File: src/rtl/spm_pkg.sv
// Shared definitions for the SPM operand serializer: default widths, FSM state type
// and the index of the last bit in a 2N-bit stream.
package spm_pkg;

    localparam int N_DEF    = 8;
    localparam int CW_DEF   = 4;
    localparam int LAST_IDX = 2 * N_DEF - 1;

    typedef enum logic {
        IDLE  = 1'b0,
        SHIFT = 1'b1
    } state_t;

endpackage

File: src/rtl/spm_bit_counter.sv
// Mod-(LAST+1) up-counter for the serial bit index; clear wins over count-enable,
// and terminal flags the final index of a stream.
module spm_bit_counter #(
    parameter int CW   = 4,
    parameter int LAST = 15
) (
    input  logic          clk,
    input  logic          reset,
    input  logic          en,
    input  logic          clear,
    output logic [CW-1:0] count,
    output logic          terminal
);

    assign terminal = (count == CW'(LAST));

    always_ff @(posedge clk) begin
        if (!reset) begin
            count <= '0;
        end else if (clear) begin
            count <= '0;
        end else if (en) begin
            count <= terminal ? '0 : count + 1'b1;
        end
    end

endmodule

File: src/rtl/spm_operand_serializer.sv
// Operand front-end for the signed serial-parallel multiplier: streams the multiplier
// LSB-first sign-extended to 2N bits. Optional stall input under `SPM_SER_STALL_EN.
module spm_operand_serializer
    import spm_pkg::*;
#(
    parameter int N  = N_DEF,
    parameter int CW = CW_DEF
) (
    input  logic          clk,
    input  logic          reset,
`ifdef SPM_SER_STALL_EN
    input  logic          stall,
`endif
    input  logic          in_valid,
    output logic          in_ready,
    input  logic [N-1:0]  in_mplier,
    input  logic [N-1:0]  in_mcand,
    output logic [N-1:0]  mcand_q,
    output logic          ser_bit,
    output logic          ser_valid,
    output logic          ser_first,
    output logic          ser_last,
    output logic [CW-1:0] bit_idx,
    output logic          busy
);

    localparam int LAST = 2 * N - 1;

    state_t         state, state_nx;
    logic [N-1:0]   shreg;
    logic           stall_w;
    logic           shifting;
    logic           terminal;
    logic           accept;

`ifdef SPM_SER_STALL_EN
    assign stall_w = stall;
`else
    assign stall_w = 1'b0;
`endif

    // A stalled SHIFT cycle is invisible downstream: nothing advances or is flagged.
    assign shifting  = (state == SHIFT) && !stall_w;
    assign ser_valid = shifting;
    assign ser_first = shifting && (bit_idx == '0);
    assign ser_last  = shifting && terminal;
    assign ser_bit   = (state == SHIFT) ? shreg[0] : 1'b0;
    assign busy      = (state == SHIFT);
    assign in_ready  = (state == IDLE) || ser_last;
    assign accept    = in_valid && in_ready;

    spm_bit_counter #(
        .CW   (CW),
        .LAST (LAST)
    ) u_bit_counter (
        .clk      (clk),
        .reset    (reset),
        .en       (shifting),
        .clear    (accept),
        .count    (bit_idx),
        .terminal (terminal)
    );

    always_comb begin
        // NOTE: next-state gets a default before the case so no path leaves it unassigned (no latch).
        state_nx = state;
        case (state)
            IDLE:    if (accept) state_nx = SHIFT;
            SHIFT:   if (ser_last && !accept) state_nx = IDLE;
            default: state_nx = IDLE;
        endcase
    end

    always_ff @(posedge clk) begin
        // NOTE: registers use non-blocking assignment so every flop samples pre-edge values.
        if (!reset) begin
            state   <= IDLE;
            shreg   <= '0;
            mcand_q <= '0;
        end else begin
            state <= state_nx;
            if (accept) begin
                shreg   <= in_mplier;
                mcand_q <= in_mcand;
            end else if (shifting) begin
                shreg <= {shreg[N-1], shreg[N-1:1]};
            end
        end
    end

endmodule

File: config.mk
export PLATFORM = asap7
export DESIGN_NAME = spm_operand_serializer
export DESIGN_NICKNAME = d
export VERILOG_FILES = /design/src/rtl/spm_pkg.sv /design/src/rtl/spm_bit_counter.sv /design/src/rtl/spm_operand_serializer.sv
export SDC_FILE = /design/constraint.sdc
export NUM_CORES = 1
export LEC_CHECK = 0
export BUFFER_PORTS_ARGS = -buffer_cell BUFx2_ASAP7_75t_R
export CORE_ASPECT_RATIO = 0.7
export CORE_MARGIN = 2.5
export CORE_UTILIZATION = 40
export CORNER = BC
export DETAILED_ROUTE_END_ITERATION = 7
export PLACE_DENSITY = 0.78
export SYNTH_ARGS = -nofsm -noshare
export SYNTH_HDL_FRONTEND = slang
export SYNTH_HIERARCHICAL = 1
export SYNTH_MINIMUM_KEEP_SIZE = 0
export SYNTH_SLANG_ARGS = --single-unit
File: constraint.sdc
# times in ps, capacitances in fF
create_clock -name clk -period 634 [get_ports clk]
set_clock_uncertainty 20 [all_clocks]
set_input_delay 158.5 -clock clk [delete_from_list [all_inputs] [get_ports clk]]
set_output_delay 158.5 -clock clk [all_outputs]
set_load 1 [all_outputs]
File: asap7_excerpts/config.mk
# Some lines of asap7/config.mk
# A value set with ?= is a default, which the design's own settings replace.
export DONT_USE_CELLS          = *x1p*_ASAP7* *xp*_ASAP7*
export DONT_USE_CELLS          += SDF* ICG*
export IO_PLACER_H             ?= M4
export IO_PLACER_V             ?= M5
export PLACE_DENSITY ?= 0.60
export MIN_ROUTING_LAYER       ?= M2
export MIN_CLK_ROUTING_LAYER   ?= M4
export MAX_ROUTING_LAYER       ?= M7
File: asap7_excerpts/tech.lef
# Some lines of asap7/lef/asap7_tech_1x_201209.lef
LAYER M2
  TYPE ROUTING ;
  DIRECTION HORIZONTAL ;
  WIDTH 0.018 ;
  PITCH 0.045 0.036 ;
END M2
LAYER M3
  TYPE ROUTING ;
  DIRECTION VERTICAL ;
  PITCH 0.036 ;
  WIDTH 0.018 ;
END M3
LAYER M4
  TYPE ROUTING ;
  DIRECTION HORIZONTAL ;
  PITCH 0.048 ;
  WIDTH 0.024 ;
END M4
LAYER M5
  TYPE ROUTING ;
  DIRECTION VERTICAL ;
  PITCH 0.048 ;
  WIDTH 0.024 ;
END M5
LAYER M6
  TYPE ROUTING ;
  DIRECTION HORIZONTAL ;
  PITCH 0.064 ;
  WIDTH 0.032 ;
END M6
LAYER M7
  TYPE ROUTING ;
  DIRECTION VERTICAL ;
  PITCH 0.064 ;
  WIDTH 0.032 ;
  TYPE ROUTING ;
  DIRECTION VERTICAL ;
END M7
# Some lines of asap7/lef/asap7sc7p5t_28_R_1x_220121a.lef
SITE asap7sc7p5t
  CLASS CORE ;
  SIZE 0.054 BY 0.270 ;
END asap7sc7p5t
File: asap7_excerpts/setRC.tcl
# Some lines of asap7/setRC.tcl
# kohm/um and fF/um, for estimates until the routed wires are extracted.
set_layer_rc -layer M2 -resistance 4.62311E-02 -capacitance 1.84542E-01
set_layer_rc -layer M3 -resistance 3.63251E-02 -capacitance 1.53955E-01
set_layer_rc -layer M4 -resistance 2.03083E-02 -capacitance 1.89434E-01
set_layer_rc -layer M5 -resistance 1.93005E-02 -capacitance 1.71593E-01
set_layer_rc -layer M6 -resistance 1.18619E-02 -capacitance 1.76146E-01
set_layer_rc -layer M7 -resistance 1.25311E-02 -capacitance 1.47030E-01
set_wire_rc -signal -resistance 3.23151E-02 -capacitance 1.73323E-01
set_wire_rc -clock -resistance 5.13971E-02 -capacitance 1.44549E-01
File: asap7_excerpts/cells.lib
/* An excerpt, not the whole library; the values are those that the flow read. It holds, for a
   selection of cell families, the type with the most instances after synthesis of the first run. It
   also covers part of the worst setup path after synthesis of the first run. Delay tables are given
   for some arcs of that path, cut to the rows and columns near its slews and loads. Units and
   nominal conditions, the same in each file, are given once. Everything else is left out. */
/* asap7/lib/NLDM/asap7sc7p5t_INVBUF_RVT_FF_nldm_220122.lib.gz */
library (asap7sc7p5t_INVBUF_RVT_FF_nldm_211120) {
  delay_model : table_lookup;
  capacitive_load_unit (1,ff);
  leakage_power_unit : "1pW";
  time_unit : "1ps";
  voltage_unit : "1V";
  nom_temperature : 0;
  nom_voltage : 0.77;
  operating_conditions (PVT_0P77V_0C) {
    process : 1;
    temperature : 0;
    voltage : 0.77;
  }
  lu_table_template (delay_template_7x7_x1) {
    variable_1 : input_net_transition;
    variable_2 : total_output_net_capacitance;
  }
  cell (BUFx6f_ASAP7_75t_R) {
    area : 0.1458;
    pin (Y) {
      direction : output;
      function : "A";
      max_capacitance : 184.32;
      timing () {
        related_pin : "A";
        timing_sense : positive_unate;
        timing_type : combinational;
        cell_rise (delay_template_7x7_x1) {
          index_1 ("5, 10, 20");
          index_2 ("2.88, 5.76");
          values ( \
            "11.1796, 12.8783", \
            "12.7552, 14.4453", \
            "15.2904, 17.0001" \
          );
        }
      }
    }
    pin (A) {
      direction : input;
      capacitance : 1.33316;
    }
  }
  cell (INVx1_ASAP7_75t_R) {
    area : 0.04374;
    leakage_power () {
      value : 32.6162;
    }
    pin (Y) {
      direction : output;
      function : "!A";
      max_capacitance : 46.08;
    }
    pin (A) {
      direction : input;
      capacitance : 0.683716;
    }
  }
  cell (INVx2_ASAP7_75t_R) {
    area : 0.05832;
    pin (Y) {
      direction : output;
      function : "!A";
      max_capacitance : 92.16;
      timing () {
        related_pin : "A";
        timing_sense : negative_unate;
        timing_type : combinational;
        cell_rise (delay_template_7x7_x1) {
          index_1 ("5, 10");
          index_2 ("1.44, 2.88, 5.76");
          values ( \
            "4.89116, 6.83512, 10.7036", \
            "6.27745, 8.52927, 12.3304" \
          );
        }
      }
    }
    pin (A) {
      direction : input;
      capacitance : 1.32045;
    }
  }
}
/* asap7/lib/NLDM/asap7sc7p5t_OA_RVT_FF_nldm_211120.lib.gz */
library (asap7sc7p5t_OA_RVT_FF_nldm_211120) {
  cell (OA211x2_ASAP7_75t_R) {
    area : 0.11664;
    leakage_power () {
      value : 109.87;
    }
    pin (Y) {
      direction : output;
      function : "(A1 * B * C) + (A2 * B * C)";
      max_capacitance : 92.16;
    }
    pin (A1) {
      direction : input;
      capacitance : 0.541166;
    }
    pin (A2) {
      direction : input;
      capacitance : 0.570419;
    }
    pin (B) {
      direction : input;
      capacitance : 0.437017;
    }
    pin (C) {
      direction : input;
      capacitance : 0.447261;
    }
  }
}
/* asap7/lib/NLDM/asap7sc7p5t_SIMPLE_RVT_FF_nldm_211120.lib.gz */
library (asap7sc7p5t_SIMPLE_RVT_FF_nldm_250407) {
  lu_table_template (delay_template_7x7) {
    variable_1 : input_net_transition;
    variable_2 : total_output_net_capacitance;
  }
  cell (OR2x4_ASAP7_75t_R) {
    area : 0.11664;
    pin (Y) {
      direction : output;
      function : "(A) + (B)";
      max_capacitance : 184.32;
      timing () {
        related_pin : "B";
        timing_sense : positive_unate;
        timing_type : combinational;
        cell_fall (delay_template_7x7) {
          index_1 ("10, 20");
          index_2 ("2.88, 5.76");
          values ( \
            "24.4025, 27.2738", \
            "27.5498, 30.4125" \
          );
        }
      }
    }
    pin (A) {
      direction : input;
      capacitance : 0.573016;
    }
    pin (B) {
      direction : input;
      capacitance : 0.571923;
    }
  }
}
/* asap7/lib/NLDM/asap7sc7p5t_SEQ_RVT_FF_nldm_220123.lib */
library (asap7sc7p5t_SEQ_RVT_FF_nldm_220123) {
  lu_table_template (delay_template_7x7) {
    variable_1 : input_net_transition;
    variable_2 : total_output_net_capacitance;
  }
  cell (DFFHQNx1_ASAP7_75t_R) {
    area : 0.2916;
    leakage_power () {
      value : 150.698;
    }
    pin (QN) {
      direction : output;
      function : "IQN";
      max_capacitance : 46.08;
      timing () {
        related_pin : "CLK";
        timing_sense : non_unate;
        timing_type : rising_edge;
        cell_fall (delay_template_7x7) {
          index_1 ("5, 10");
          index_2 ("2.88, 5.76");
          values ( \
            "41.5655, 50.4255", \
            "43.095, 51.954" \
          );
        }
      }
    }
    pin (CLK) {
      direction : input;
      capacitance : 0.52201;
    }
    pin (D) {
      direction : input;
      capacitance : 0.62135;
    }
    ff (IQN,IQNN) {
      clocked_on : "CLK";
      next_state : "!D";
    }
  }
}
== Word-level counts from Yosys, hierarchy flattened ==
Index checks and enable logic that the tools add are counted.

* Bits in registers: 21
* Bits of input ports: 19
* Output and inout port bits: 18
* Logic and storage cells: 25

* Add/subtract/negate cells: 1
* Equality and inequality tests: 1
* Muxes and demuxes: 7
* Bitwise logic cells: 2
* Reductions and logical operators: 9

{| class="wikitable"
|+ Operators by type and width
! operator !! count
|-
| $mux 8 || 1
|-
| $mux 7 || 1
|-
| $add 4x1->4 const B || 1
|-
| $eq 4x4->1 const B || 1
|-
| $logic_and 1x1->1 || 4
|-
| $logic_not 4->1 || 1
|-
| $mux 4 || 1
|-
| $mux 1 || 3
|-
| $not 1->1 || 2
|-
| $pmux 1 s2 || 1
|-
| $reduce_bool 2->1 || 1
|-
| $reduce_or 2->1 || 1
|-
| $logic_not 1->1 || 1
|-
| $logic_or 1x1->1 || 1
|}

== Depth between registers and ports, before layout ==
Gate-level depths: netlist of the first run.

* Depth after elaboration: 8
* Gate-level depth with buffers: 10
* Mapped depth without buffers: 8

== By module ==
The synthesis of the first run kept the hierarchy.

{| class="wikitable"
|+ By module, submodules not included
! module !! instances !! cells each !! area each (um^2) !! seq. area each (um^2)
|-
| spm_operand_serializer || 1 || 92 || 11.999 || 4.957
|-
| spm_bit_counter || 1 || 25 || 2.872 || 1.166
|}

== Worst setup path after synthesis of the first run ==
Ideal clock, no wire load.

* Path kind: reg-to-output
* Start point: reg u_bit_counter.count[0]
* End point: out in_ready
* Arrival: 130.4 ps
* Required time: 455.5 ps
* Path slack: 325.1 ps
* Stages on the path, launching flop included: 6
* Buffers on the path: 1
* Cell sequence: DFFHQNx1 > OR3x2 > OR2x4 > INVx2 > BUFx6f > OR2x2

* Cells in the longest elaborated chain, start to end: 3

{| class="wikitable"
|+ Ends and longest elaborated chain
! item !! line !! RTL
|-
| start: declaration || spm_bit_counter.sv:11 || <nowiki>output logic [CW-1:0] count,</nowiki>
|-
| start signal: assignment || spm_bit_counter.sv:23 || <nowiki>count <= terminal ? '0 : count + 1'b1;</nowiki>
|-
| $eq 4x4->1 || spm_bit_counter.sv:15 || <nowiki>assign terminal = (count == CW'(LAST));</nowiki>
|-
| via terminal || spm_operand_serializer.sv:33 || <nowiki>logic terminal;</nowiki>
|-
| $logic_and 1x1->1 || spm_operand_serializer.sv:46 || <nowiki>assign ser_last = shifting && terminal;</nowiki>
|-
| $logic_or 1x1->1 || spm_operand_serializer.sv:49 || <nowiki>assign in_ready = (state == IDLE) || ser_last;</nowiki>
|-
| end: declaration || spm_operand_serializer.sv:15 || <nowiki>output logic in_ready,</nowiki>
|}

The timed path passes the listed nets, and every way through them passes these cells.

== Worst setup path in the final report of the first run ==
* Start point: reg state, in the netlist busy
* End point: out ser_last

* Cells in the longest elaborated chain, start to end: 1

{| class="wikitable"
|+ Ends and longest elaborated chain
! item !! line !! RTL
|-
| start: declaration || spm_operand_serializer.sv:29 || <nowiki>state_t state, state_nx;</nowiki>
|-
| start signal: assignment || spm_operand_serializer.sv:81 || <nowiki>state <= state_nx;</nowiki>
|-
| $logic_and 1x1->1 || spm_operand_serializer.sv:46 ||
|-
| end: declaration || spm_operand_serializer.sv:22 || <nowiki>output logic ser_last,</nowiki>
|}

Every way passes these cells.

== The excerpt's cells in the synthesized netlist of the first run ==
{| class="wikitable"
|+ Instances and area
! cell !! count !! total area (um^2)
|-
| INVx1 || 25 || 1.094
|-
| OA211x2 || 23 || 2.683
|-
| DFFHQNx1 || 21 || 6.124
|-
| BUFx6f || 4 || 0.583
|-
| INVx2 || 2 || 0.117
|-
| OR2x4 || 1 || 0.117
|-
| other types (17) || 41 || 4.155
|-
| all cells || 117 || 14.872
|}

== Cell delays on the worst setup path before layout of the first run ==
Ideal clock, no wire load.

* Path kind: reg-to-output
* Clock arrival at the launching flip-flop: 0.0 ps

{| class="wikitable"
|+ Arc by arc
! cell !! pins !! edges !! input transition (ps) !! output load (fF) !! arc delay (ps)
|-
| DFFHQNx1 || CLK -> QN || rise -> fall || 0.0 || 3.08 || 40.6
|-
| OR3x2 || C -> Y || fall -> fall || 25.7 || 2.87 || 30.8
|-
| OR2x4 || B -> Y || fall -> fall || 14.0 || 1.32 || 24.1
|-
| INVx2 || A -> Y || fall -> rise || 8.9 || 1.33 || 5.8
|-
| BUFx6f || A -> Y || rise -> rise || 6.6 || 5.65 || 13.3
|-
| OR2x2 || B -> Y || rise -> rise || 9.0 || 2.09 || 15.8
|}

* Arrival: 130.4 ps
* Required time: 455.5 ps
* Path slack: 325.1 ps

==> impl_metrics.prom, run 1 <==
# TYPE chip_impl_metric gauge
chip_impl_metric{name="power_density",unit="mW/mm²"} 6088
chip_impl_info{name="crit_path_start_kind",value="flop"} 1
chip_impl_metric{name="final_layout_size_suffix_gt1_frac",unit=""} 0.5503
chip_impl_info{name="worst_setup_path_class",value="flop to output port"} 1
chip_impl_metric{name="tightestPinTransition",unit="ps"} 91.61
chip_impl_info{name="slowest_stage",value="DFFHQNx1_ASAP7_75t_R"} 1
chip_impl_metric{name="worst_hold_path.num_cells",unit=""} 1
chip_impl_metric{name="final_core_utilization",unit=""} 0.5141
chip_impl_metric{name="setup_total_negative_slack",unit="ps"} 0
chip_impl_metric{name="timing.fmax",unit="MHz"} 2668
chip_impl_metric{name="critPathArrivalTime",unit="ps"} 196
chip_impl_metric{name="design.core.area",unit="µm²"} 35.17
chip_impl_metric{name="initial_utilization",unit=""} 0.4229
chip_impl_info{name="outcome",value="finished clean"} 1
chip_impl_info{name="layout.cells.most_common",value="BUFx2_ASAP7_75t_R"} 1
chip_impl_metric{name="cts_sink_cnt",unit=""} 21
chip_impl_metric{name="min_period",unit="ps"} 374.8
chip_impl_metric{name="slew-limit-headroom",unit=""} 0.7137
chip_impl_metric{name="gr-usage-all-layers",unit=""} 0.03327
chip_impl_metric{name="synthesis.yosys.warnings",unit=""} 33
chip_impl_metric{name="number_of_max_capacitance_violations_reported",unit=""} 0
chip_impl_metric{name="netlist-cell-type-count",unit=""} 23
chip_impl_metric{name="clock_tree.htree_level_count",unit=""} 1
chip_impl_metric{name="syn_avg_cell_area",unit="µm²"} 0.1271
chip_impl_metric{name="post_synth_inst_count",unit=""} 117
chip_impl_info{name="path_delay_family",value="flip-flops"} 1
chip_impl_metric{name="grt_pass1_vias",unit=""} 1088
chip_impl_metric{name="rr_worst_depth",unit=""} 8
chip_impl_metric{name="areaGrowthSynthToFinish",unit="%"} 21.57
chip_impl_metric{name="grt_remaining_overflow",unit=""} 0
chip_impl_info{name="critical_path.cell_chain",value="INVx1 > AND2x2 > BUFx2"} 1
chip_impl_metric{name="vias_per_cell",unit=""} 6.189
chip_impl_metric{name="cp.buffers_inverters",unit=""} 2
chip_impl_metric{name="die-width",unit="µm"} 12.29
chip_impl_metric{name="buffer_ports.inserted",unit=""} 36
chip_impl_metric{name="cts_resized",unit=""} 0
chip_impl_metric{name="dp.final_hpwl",unit="µm"} 272.9
chip_impl_metric{name="antenna_violating_nets_post_route",unit=""} 0
chip_impl_metric{name="ys_seq_area_frac",unit=""} 0.4118
chip_impl_metric{name="critical_path_peak_fanout",unit=""} 19
chip_impl_metric{name="die_area",unit="µm²"} 124.1
chip_impl_metric{name="nets",unit=""} 169
chip_impl_metric{name="setup_viol",unit=""} 0
chip_impl_metric{name="drt_pass1_iterations",unit=""} 3
chip_impl_info{name="setup.worst_path.end_class",value="output port"} 1
chip_impl_metric{name="holdBufCountCts",unit=""} 0
chip_impl_metric{name="grt_first_pass_wirelength",unit="µm"} 520
chip_impl_metric{name="drt_iter0_markers",unit=""} 24
chip_impl_metric{name="synth_area",unit="µm²"} 14.87
chip_impl_metric{name="p_leak",unit="nW"} 10.77
chip_impl_metric{name="critPathRequiredTime",unit="ps"} 456
chip_impl_metric{name="hold_vio_cnt_final",unit=""} 0
chip_impl_metric{name="fp-row-count",unit=""} 18
chip_impl_metric{name="num_io_pins",unit=""} 37
chip_impl_metric{name="clk_path_buf_depth",unit=""} 2
chip_impl_metric{name="syn_nets",unit=""} 136
chip_impl_metric{name="timing.critical_path.depth",unit=""} 3
chip_impl_metric{name="gp_congestion",unit=""} 0.5254
chip_impl_metric{name="routed_wire_length",unit="µm"} 338
chip_impl_metric{name="worst_skew_pair.late_latency",unit="ps"} 35
chip_impl_metric{name="post_drt_wl_per_cell",unit="µm"} 1.827
chip_impl_metric{name="num_vias",unit=""} 1145
chip_impl_info{name="clock_tree.root_cell",value="BUFx2_ASAP7_75t_R"} 1
chip_impl_metric{name="die-height",unit="µm"} 10.10
chip_impl_metric{name="min_period_over_period",unit=""} 0.5911
chip_impl_metric{name="fillCellCount",unit=""} 180
chip_impl_metric{name="detailed_route_drc_error_count",unit=""} 0
chip_impl_info{name="rsz0062_at_grt",value="no"} 1
chip_impl_metric{name="antenna_cells",unit=""} 0
chip_impl_info{name="commonest_non_fill_non_tap_cells_in_the_layout",value="BUFx2_ASAP7_75t_R (39), INVx1_ASAP7_75t_R (25), OA211x2_ASAP7_75t_R (23), DFFHQNx1_ASAP7_75t_R (21), OR2x2_ASAP7_75t_R (8)"} 1
chip_impl_info{name="cts_tree",value="done"} 1
chip_impl_metric{name="cts_setup_buffers",unit=""} 0
chip_impl_metric{name="maximum_number_of_pins_on_one_net_before_global_route_repair",unit=""} 20
chip_impl_metric{name="max_stage_delay",unit="ps"} 79
chip_impl_metric{name="drv_slew",unit=""} 0
chip_impl_metric{name="tritoncts.num_buffers",unit=""} 3
chip_impl_metric{name="yosys_register_bits",unit=""} 21
chip_impl_metric{name="vdd.ir_drop.worst",unit="mV"} 1.523
chip_impl_metric{name="worst_setup_hold_path_clk_slew",unit="ps"} 27
chip_impl_info{name="min_path_type",value="flop to flop"} 1
[layer usage]
layer	GRT usage	wire (µm)	vias to the layer above
M5	0.01952	32	0
M4	0.02186	37	27
M7	0	0	-
M6	0	0	0
M1	-	-	460
M3	0.05931	150	69
M2	0.06411	119	589
[final cells by class]
cell class                 count  area [µm²]  area share
timing repair buffer          36       2.624      0.1452
sequential                    21       6.124      0.3387
inverter                      27       1.210     0.06694
clock buffer                   4      0.4520     0.02500
tap                           36       1.050     0.05806
multi-input combinational     61       6.619      0.3661
[final timing paths]
check                               from                      to  slack [ps]
setup / recovery                    busy                ser_last         259
hold / removal    u_bit_counter/count[0]  u_bit_counter/count[0]          31
setup reg to reg  u_bit_counter/count[0]  u_bit_counter/count[2]         374
hold reg to reg   u_bit_counter/count[0]  u_bit_counter/count[0]          31
[where the power goes]
group | switching (mW) | total (mW) | internal (mW)
Clock | 0.0158 | 0.0329 | 0.0171
Combinational | 0.00917 | 0.0211 | 0.0119
Sequential | 0.00217 | 0.0561 | 0.0539
[cells by family after synthesis]
kind of cell,Yosys count,synth area share
compound gates,37,0.2971
buf+inv,35,0.1431
simple gates,24,0.1480
flops,21,0.4118
[per-stage QoR]
stage | total power, mW | instances | setup slack [ps] | cell area (µm²) | hold slack, ps
after detailed placement | 0.07921 | 181 | 300.9 | 17.63 | 30.13
after global placement | 0.07904 | 181 | 305.2 | 17.63 | 29.46
final | 0.1101 | 185 | 259.2 | 18.08 | 30.99
after global routing | 0.1131 | 185 | 250.9 | 18.08 | 32.18
after floorplan | 0.07402 | 117 | 325.1 | 14.87 | 27.41
after CTS | 0.1109 | 185 | 258.3 | 18.08 | 31.03
[registers in the layout (all words and copies together), names as in the netlist]
register,cells
u_bit_counter/count,4
shreg,8
mcand_q,8
busy,1
[cell usage after synthesis]
| master | n | share of area |
|---|---|---|
| INVx1_ASAP7_75t_R | 25 | 0.074 |
| AND2x2_ASAP7_75t_R | 3 | 0.018 |
| NOR2x1_ASAP7_75t_R | 3 | 0.018 |
| OR2x2_ASAP7_75t_R | 8 | 0.047 |
| AO21x1_ASAP7_75t_R | 2 | 0.012 |
| OR3x1_ASAP7_75t_R | 1 | 0.0059 |
| OR5x1_ASAP7_75t_R | 1 | 0.0078 |
| AOI21x1_ASAP7_75t_R | 1 | 0.0078 |
| BUFx6f_ASAP7_75t_R | 4 | 0.039 |
| DFFHQNx1_ASAP7_75t_R | 21 | 0.41 |
| AND3x1_ASAP7_75t_R | 1 | 0.0059 |
| AO221x1_ASAP7_75t_R | 6 | 0.059 |
| OA21x2_ASAP7_75t_R | 2 | 0.014 |
| OR3x2_ASAP7_75t_R | 2 | 0.014 |
| BUFx2_ASAP7_75t_R | 3 | 0.015 |
| INVx2_ASAP7_75t_R | 2 | 0.0078 |
| BUFx4f_ASAP7_75t_R | 1 | 0.0078 |
| NAND2x1_ASAP7_75t_R | 3 | 0.018 |
| OAI21x1_ASAP7_75t_R | 2 | 0.016 |
| OA211x2_ASAP7_75t_R | 23 | 0.18 |
| AND3x2_ASAP7_75t_R | 1 | 0.0069 |
| OR2x4_ASAP7_75t_R | 1 | 0.0078 |
| AO22x1_ASAP7_75t_R | 1 | 0.0088 |
Power figures use the tool's default switching activity.
==> run 2: changes to the inputs <==
clock period = 380 ps   (was 634 ps; I/O delays follow)
==> run 2 against run 1 <==
  * Clock power increased by 67%
  * Power increased by 67%
  * Routed wire length increased by 1.8%
  * Non-clock buffer count unchanged
  * Sequential share of layout area unchanged
  * Critical endpoint unchanged
  * Core utilization unchanged
  * Via count increased by 0.35%
  * Global-route usage about the same
==> impl_metrics.prom, run 2 (synthesized netlist as in run 1, its figures left out) <==
# TYPE chip_impl_metric gauge
chip_impl_info{name="min_path_type",value="flop to flop"} 1
chip_impl_metric{name="design.core.area",unit="µm²"} 35.17
chip_impl_info{name="setup.worst_path.end_class",value="output port"} 1
chip_impl_metric{name="detailed_route_drc_error_count",unit=""} 0
chip_impl_metric{name="areaGrowthSynthToFinish",unit="%"} 21.57
chip_impl_metric{name="holdBufCountCts",unit=""} 0
chip_impl_metric{name="number_of_max_capacitance_violations_reported",unit=""} 0
chip_impl_metric{name="dp.final_hpwl",unit="µm"} 284.3
chip_impl_metric{name="drt_iter0_markers",unit=""} 32
chip_impl_metric{name="p_leak",unit="nW"} 10.77
chip_impl_metric{name="min_period_over_period",unit=""} 0.8230
chip_impl_metric{name="min_period",unit="ps"} 312.7
chip_impl_metric{name="rr_worst_depth",unit=""} 8
chip_impl_metric{name="timing.fmax",unit="MHz"} 3198
chip_impl_metric{name="final_layout_size_suffix_gt1_frac",unit=""} 0.5503
chip_impl_metric{name="power.share.switching",unit=""} 0.2469
chip_impl_info{name="outcome",value="finished clean"} 1
chip_impl_metric{name="routed-wl-m4",unit="µm"} 31
chip_impl_metric{name="grt_first_pass_wirelength",unit="µm"} 516
chip_impl_metric{name="setup_total_negative_slack",unit="ps"} 0
chip_impl_metric{name="power.clock.fraction",unit=""} 0.299
chip_impl_metric{name="vias_per_cell",unit=""} 6.211
chip_impl_metric{name="num_vias",unit=""} 1149
chip_impl_metric{name="die_area",unit="µm²"} 124.1
chip_impl_metric{name="die-width",unit="µm"} 12.29
chip_impl_metric{name="hold_vio_cnt_final",unit=""} 0
chip_impl_metric{name="cts_setup_buffers",unit=""} 0
chip_impl_metric{name="initial_utilization",unit=""} 0.4229
chip_impl_metric{name="clk_path_buf_depth",unit=""} 2
chip_impl_info{name="layout.cells.most_common",value="BUFx2_ASAP7_75t_R"} 1
chip_impl_metric{name="critPathArrivalTime",unit="ps"} 198
chip_impl_metric{name="tritoncts.num_buffers",unit=""} 3
chip_impl_metric{name="grt_pass1_vias",unit=""} 1086
chip_impl_metric{name="design_area",unit="µm²"} 18.08
chip_impl_metric{name="clock_tree.htree_level_count",unit=""} 1
chip_impl_info{name="commonest_non_fill_non_tap_cells_in_the_layout",value="BUFx2_ASAP7_75t_R (39), INVx1_ASAP7_75t_R (25), OA211x2_ASAP7_75t_R (23), DFFHQNx1_ASAP7_75t_R (21), OR2x2_ASAP7_75t_R (8)"} 1
chip_impl_metric{name="final_core_utilization",unit=""} 0.5141
chip_impl_metric{name="worst_skew_pair.late_latency",unit="ps"} 35
chip_impl_metric{name="fp-row-count",unit=""} 18
chip_impl_info{name="topRoutingLayerUsed",value="M5"} 1
chip_impl_metric{name="total_switching_power",unit="µW"} 45.38
chip_impl_metric{name="gr-usage-all-layers",unit=""} 0.03306
chip_impl_metric{name="area_occupied_by_multi_input_gates",unit="µm²"} 6.619
chip_impl_metric{name="routed_wire_length",unit="µm"} 344
chip_impl_info{name="worstSetupStartpoint",value="busy"} 1
chip_impl_info{name="reg_top3",value="mcand_q (8), shreg (8), u_bit_counter/count (4)"} 1
chip_impl_metric{name="power_report.internal_total",unit="µW"} 138.4
chip_impl_metric{name="die-height",unit="µm"} 10.10
chip_impl_metric{name="critPathRequiredTime",unit="ps"} 265
chip_impl_metric{name="tightestPinTransition",unit="ps"} 92.30
chip_impl_metric{name="post_drt_wl_per_cell",unit="µm"} 1.859
chip_impl_metric{name="post_dp_cell_area",unit="µm²"} 17.63
chip_impl_metric{name="gp_congestion",unit=""} 0.5209
chip_impl_metric{name="register_share_of_total_power",unit=""} 0.509
chip_impl_info{name="clock_tree.root_cell",value="BUFx2_ASAP7_75t_R"} 1
chip_impl_metric{name="vdd.ir_drop.worst",unit="mV"} 3.058
chip_impl_metric{name="cts_resized",unit=""} 0
chip_impl_metric{name="antenna_cells",unit=""} 0
chip_impl_info{name="rsz0062_at_grt",value="no"} 1
chip_impl_metric{name="grt_remaining_overflow",unit=""} 0
chip_impl_metric{name="buffer_ports.inserted",unit=""} 36
chip_impl_info{name="crit-reg2reg-launch",value="u_bit_counter/count[0]"} 1
chip_impl_metric{name="worst_hold_path.num_cells",unit=""} 1
chip_impl_metric{name="antenna_violating_nets_post_route",unit=""} 0
chip_impl_metric{name="num_io_pins",unit=""} 37
chip_impl_metric{name="drt_pass1_iterations",unit=""} 4
chip_impl_metric{name="fillCellCount",unit=""} 195
chip_impl_metric{name="drv_slew",unit=""} 0
chip_impl_metric{name="fin_total_pwr",unit="µW"} 183.8
chip_impl_metric{name="slew-limit-headroom",unit=""} 0.7116
chip_impl_metric{name="maximum_number_of_pins_on_one_net_before_global_route_repair",unit=""} 20
chip_impl_metric{name="detailroute.wirelength.m3",unit="µm"} 156
chip_impl_metric{name="worst_setup_hold_path_clk_slew",unit="ps"} 28
chip_impl_metric{name="area.sequential",unit="µm²"} 6.124
chip_impl_metric{name="nets",unit=""} 169
chip_impl_metric{name="critical_path_peak_fanout",unit=""} 19
chip_impl_info{name="worst_setup_path_class",value="flop to output port"} 1
chip_impl_info{name="min-delay-start",value="u_bit_counter/count[0]"} 1
chip_impl_metric{name="power_density",unit="mW/mm²"} 10170
chip_impl_info{name="crit_path_start_kind",value="flop"} 1
chip_impl_metric{name="detail_route.wirelength.m2",unit="µm"} 119
chip_impl_metric{name="cts_sink_cnt",unit=""} 21
chip_impl_metric{name="setup_viol",unit=""} 0
chip_impl_info{name="cts_tree",value="done"} 1
chip_impl_metric{name="power_frac_comb",unit=""} 0.192
-- run 2: cell counts in the layout (fill, tap and decap cells not counted) --
No cell type changed its count.
-- run 2: cell type report --
class                   count  share of cell area
clock buffers               4             0.02500
inverters                  27             0.06694
multi-input cells          61              0.3661
flip-flops and latches     21              0.3387
well taps                  36             0.05806
repair buffers             36              0.1452
-- run 2: final timing paths --
kind,end,slack (ps)
worst max-delay path,ser_last,67
worst min-delay path,u_bit_counter/count[0],31
worst max register to register,u_bit_counter/count[2],122
worst min register to register,u_bit_counter/count[0],31
-- run 2: power groups by stage --
| stage | clock network, mW | logic, mW | registers (mW) |
|---|---|---|---|
| final | 0.0549 | 0.0353 | 0.0935 |
| after global routing | 0.0574 | 0.0372 | 0.0939 |
| after CTS | 0.0555 | 0.0358 | 0.0936 |
| after detailed placement | 0 | 0.0355 | 0.0968 |
| after global placement | 0 | 0.0352 | 0.0967 |
| after floorplan | 0 | 0.0283 | 0.0952 |
-- run 2: metrics by stage --
| stage | worst slack [ps] | hold WS, ps | std cells |
|---|---|---|---|
| floorplan | 134.6 | 27.41 | 117 |
| global placement | 115.1 | 29.45 | 181 |
| detailed placement | 110.3 | 29.87 | 181 |
| CTS | 69.27 | 30.96 | 185 |
| global route | 60.90 | 31.87 | 185 |
| finish | 67.28 | 31.08 | 185 |
-- run 2: critical path: stages, from the launching register on --
cell	delay, ps
DFFHQNx1_ASAP7_75t_R	78
INVx1_ASAP7_75t_R	42
AND2x2_ASAP7_75t_R	27
BUFx2_ASAP7_75t_R	14
-- run 2: per-layer routing --
layer | track usage | vias up
M2 | 0.05859 | 594
M5 | 0.02153 | 0
M3 | 0.06507 | 66
M4 | 0.01768 | 29
M7 | 0 | -
M1 | - | 460
M6 | 0 | 0
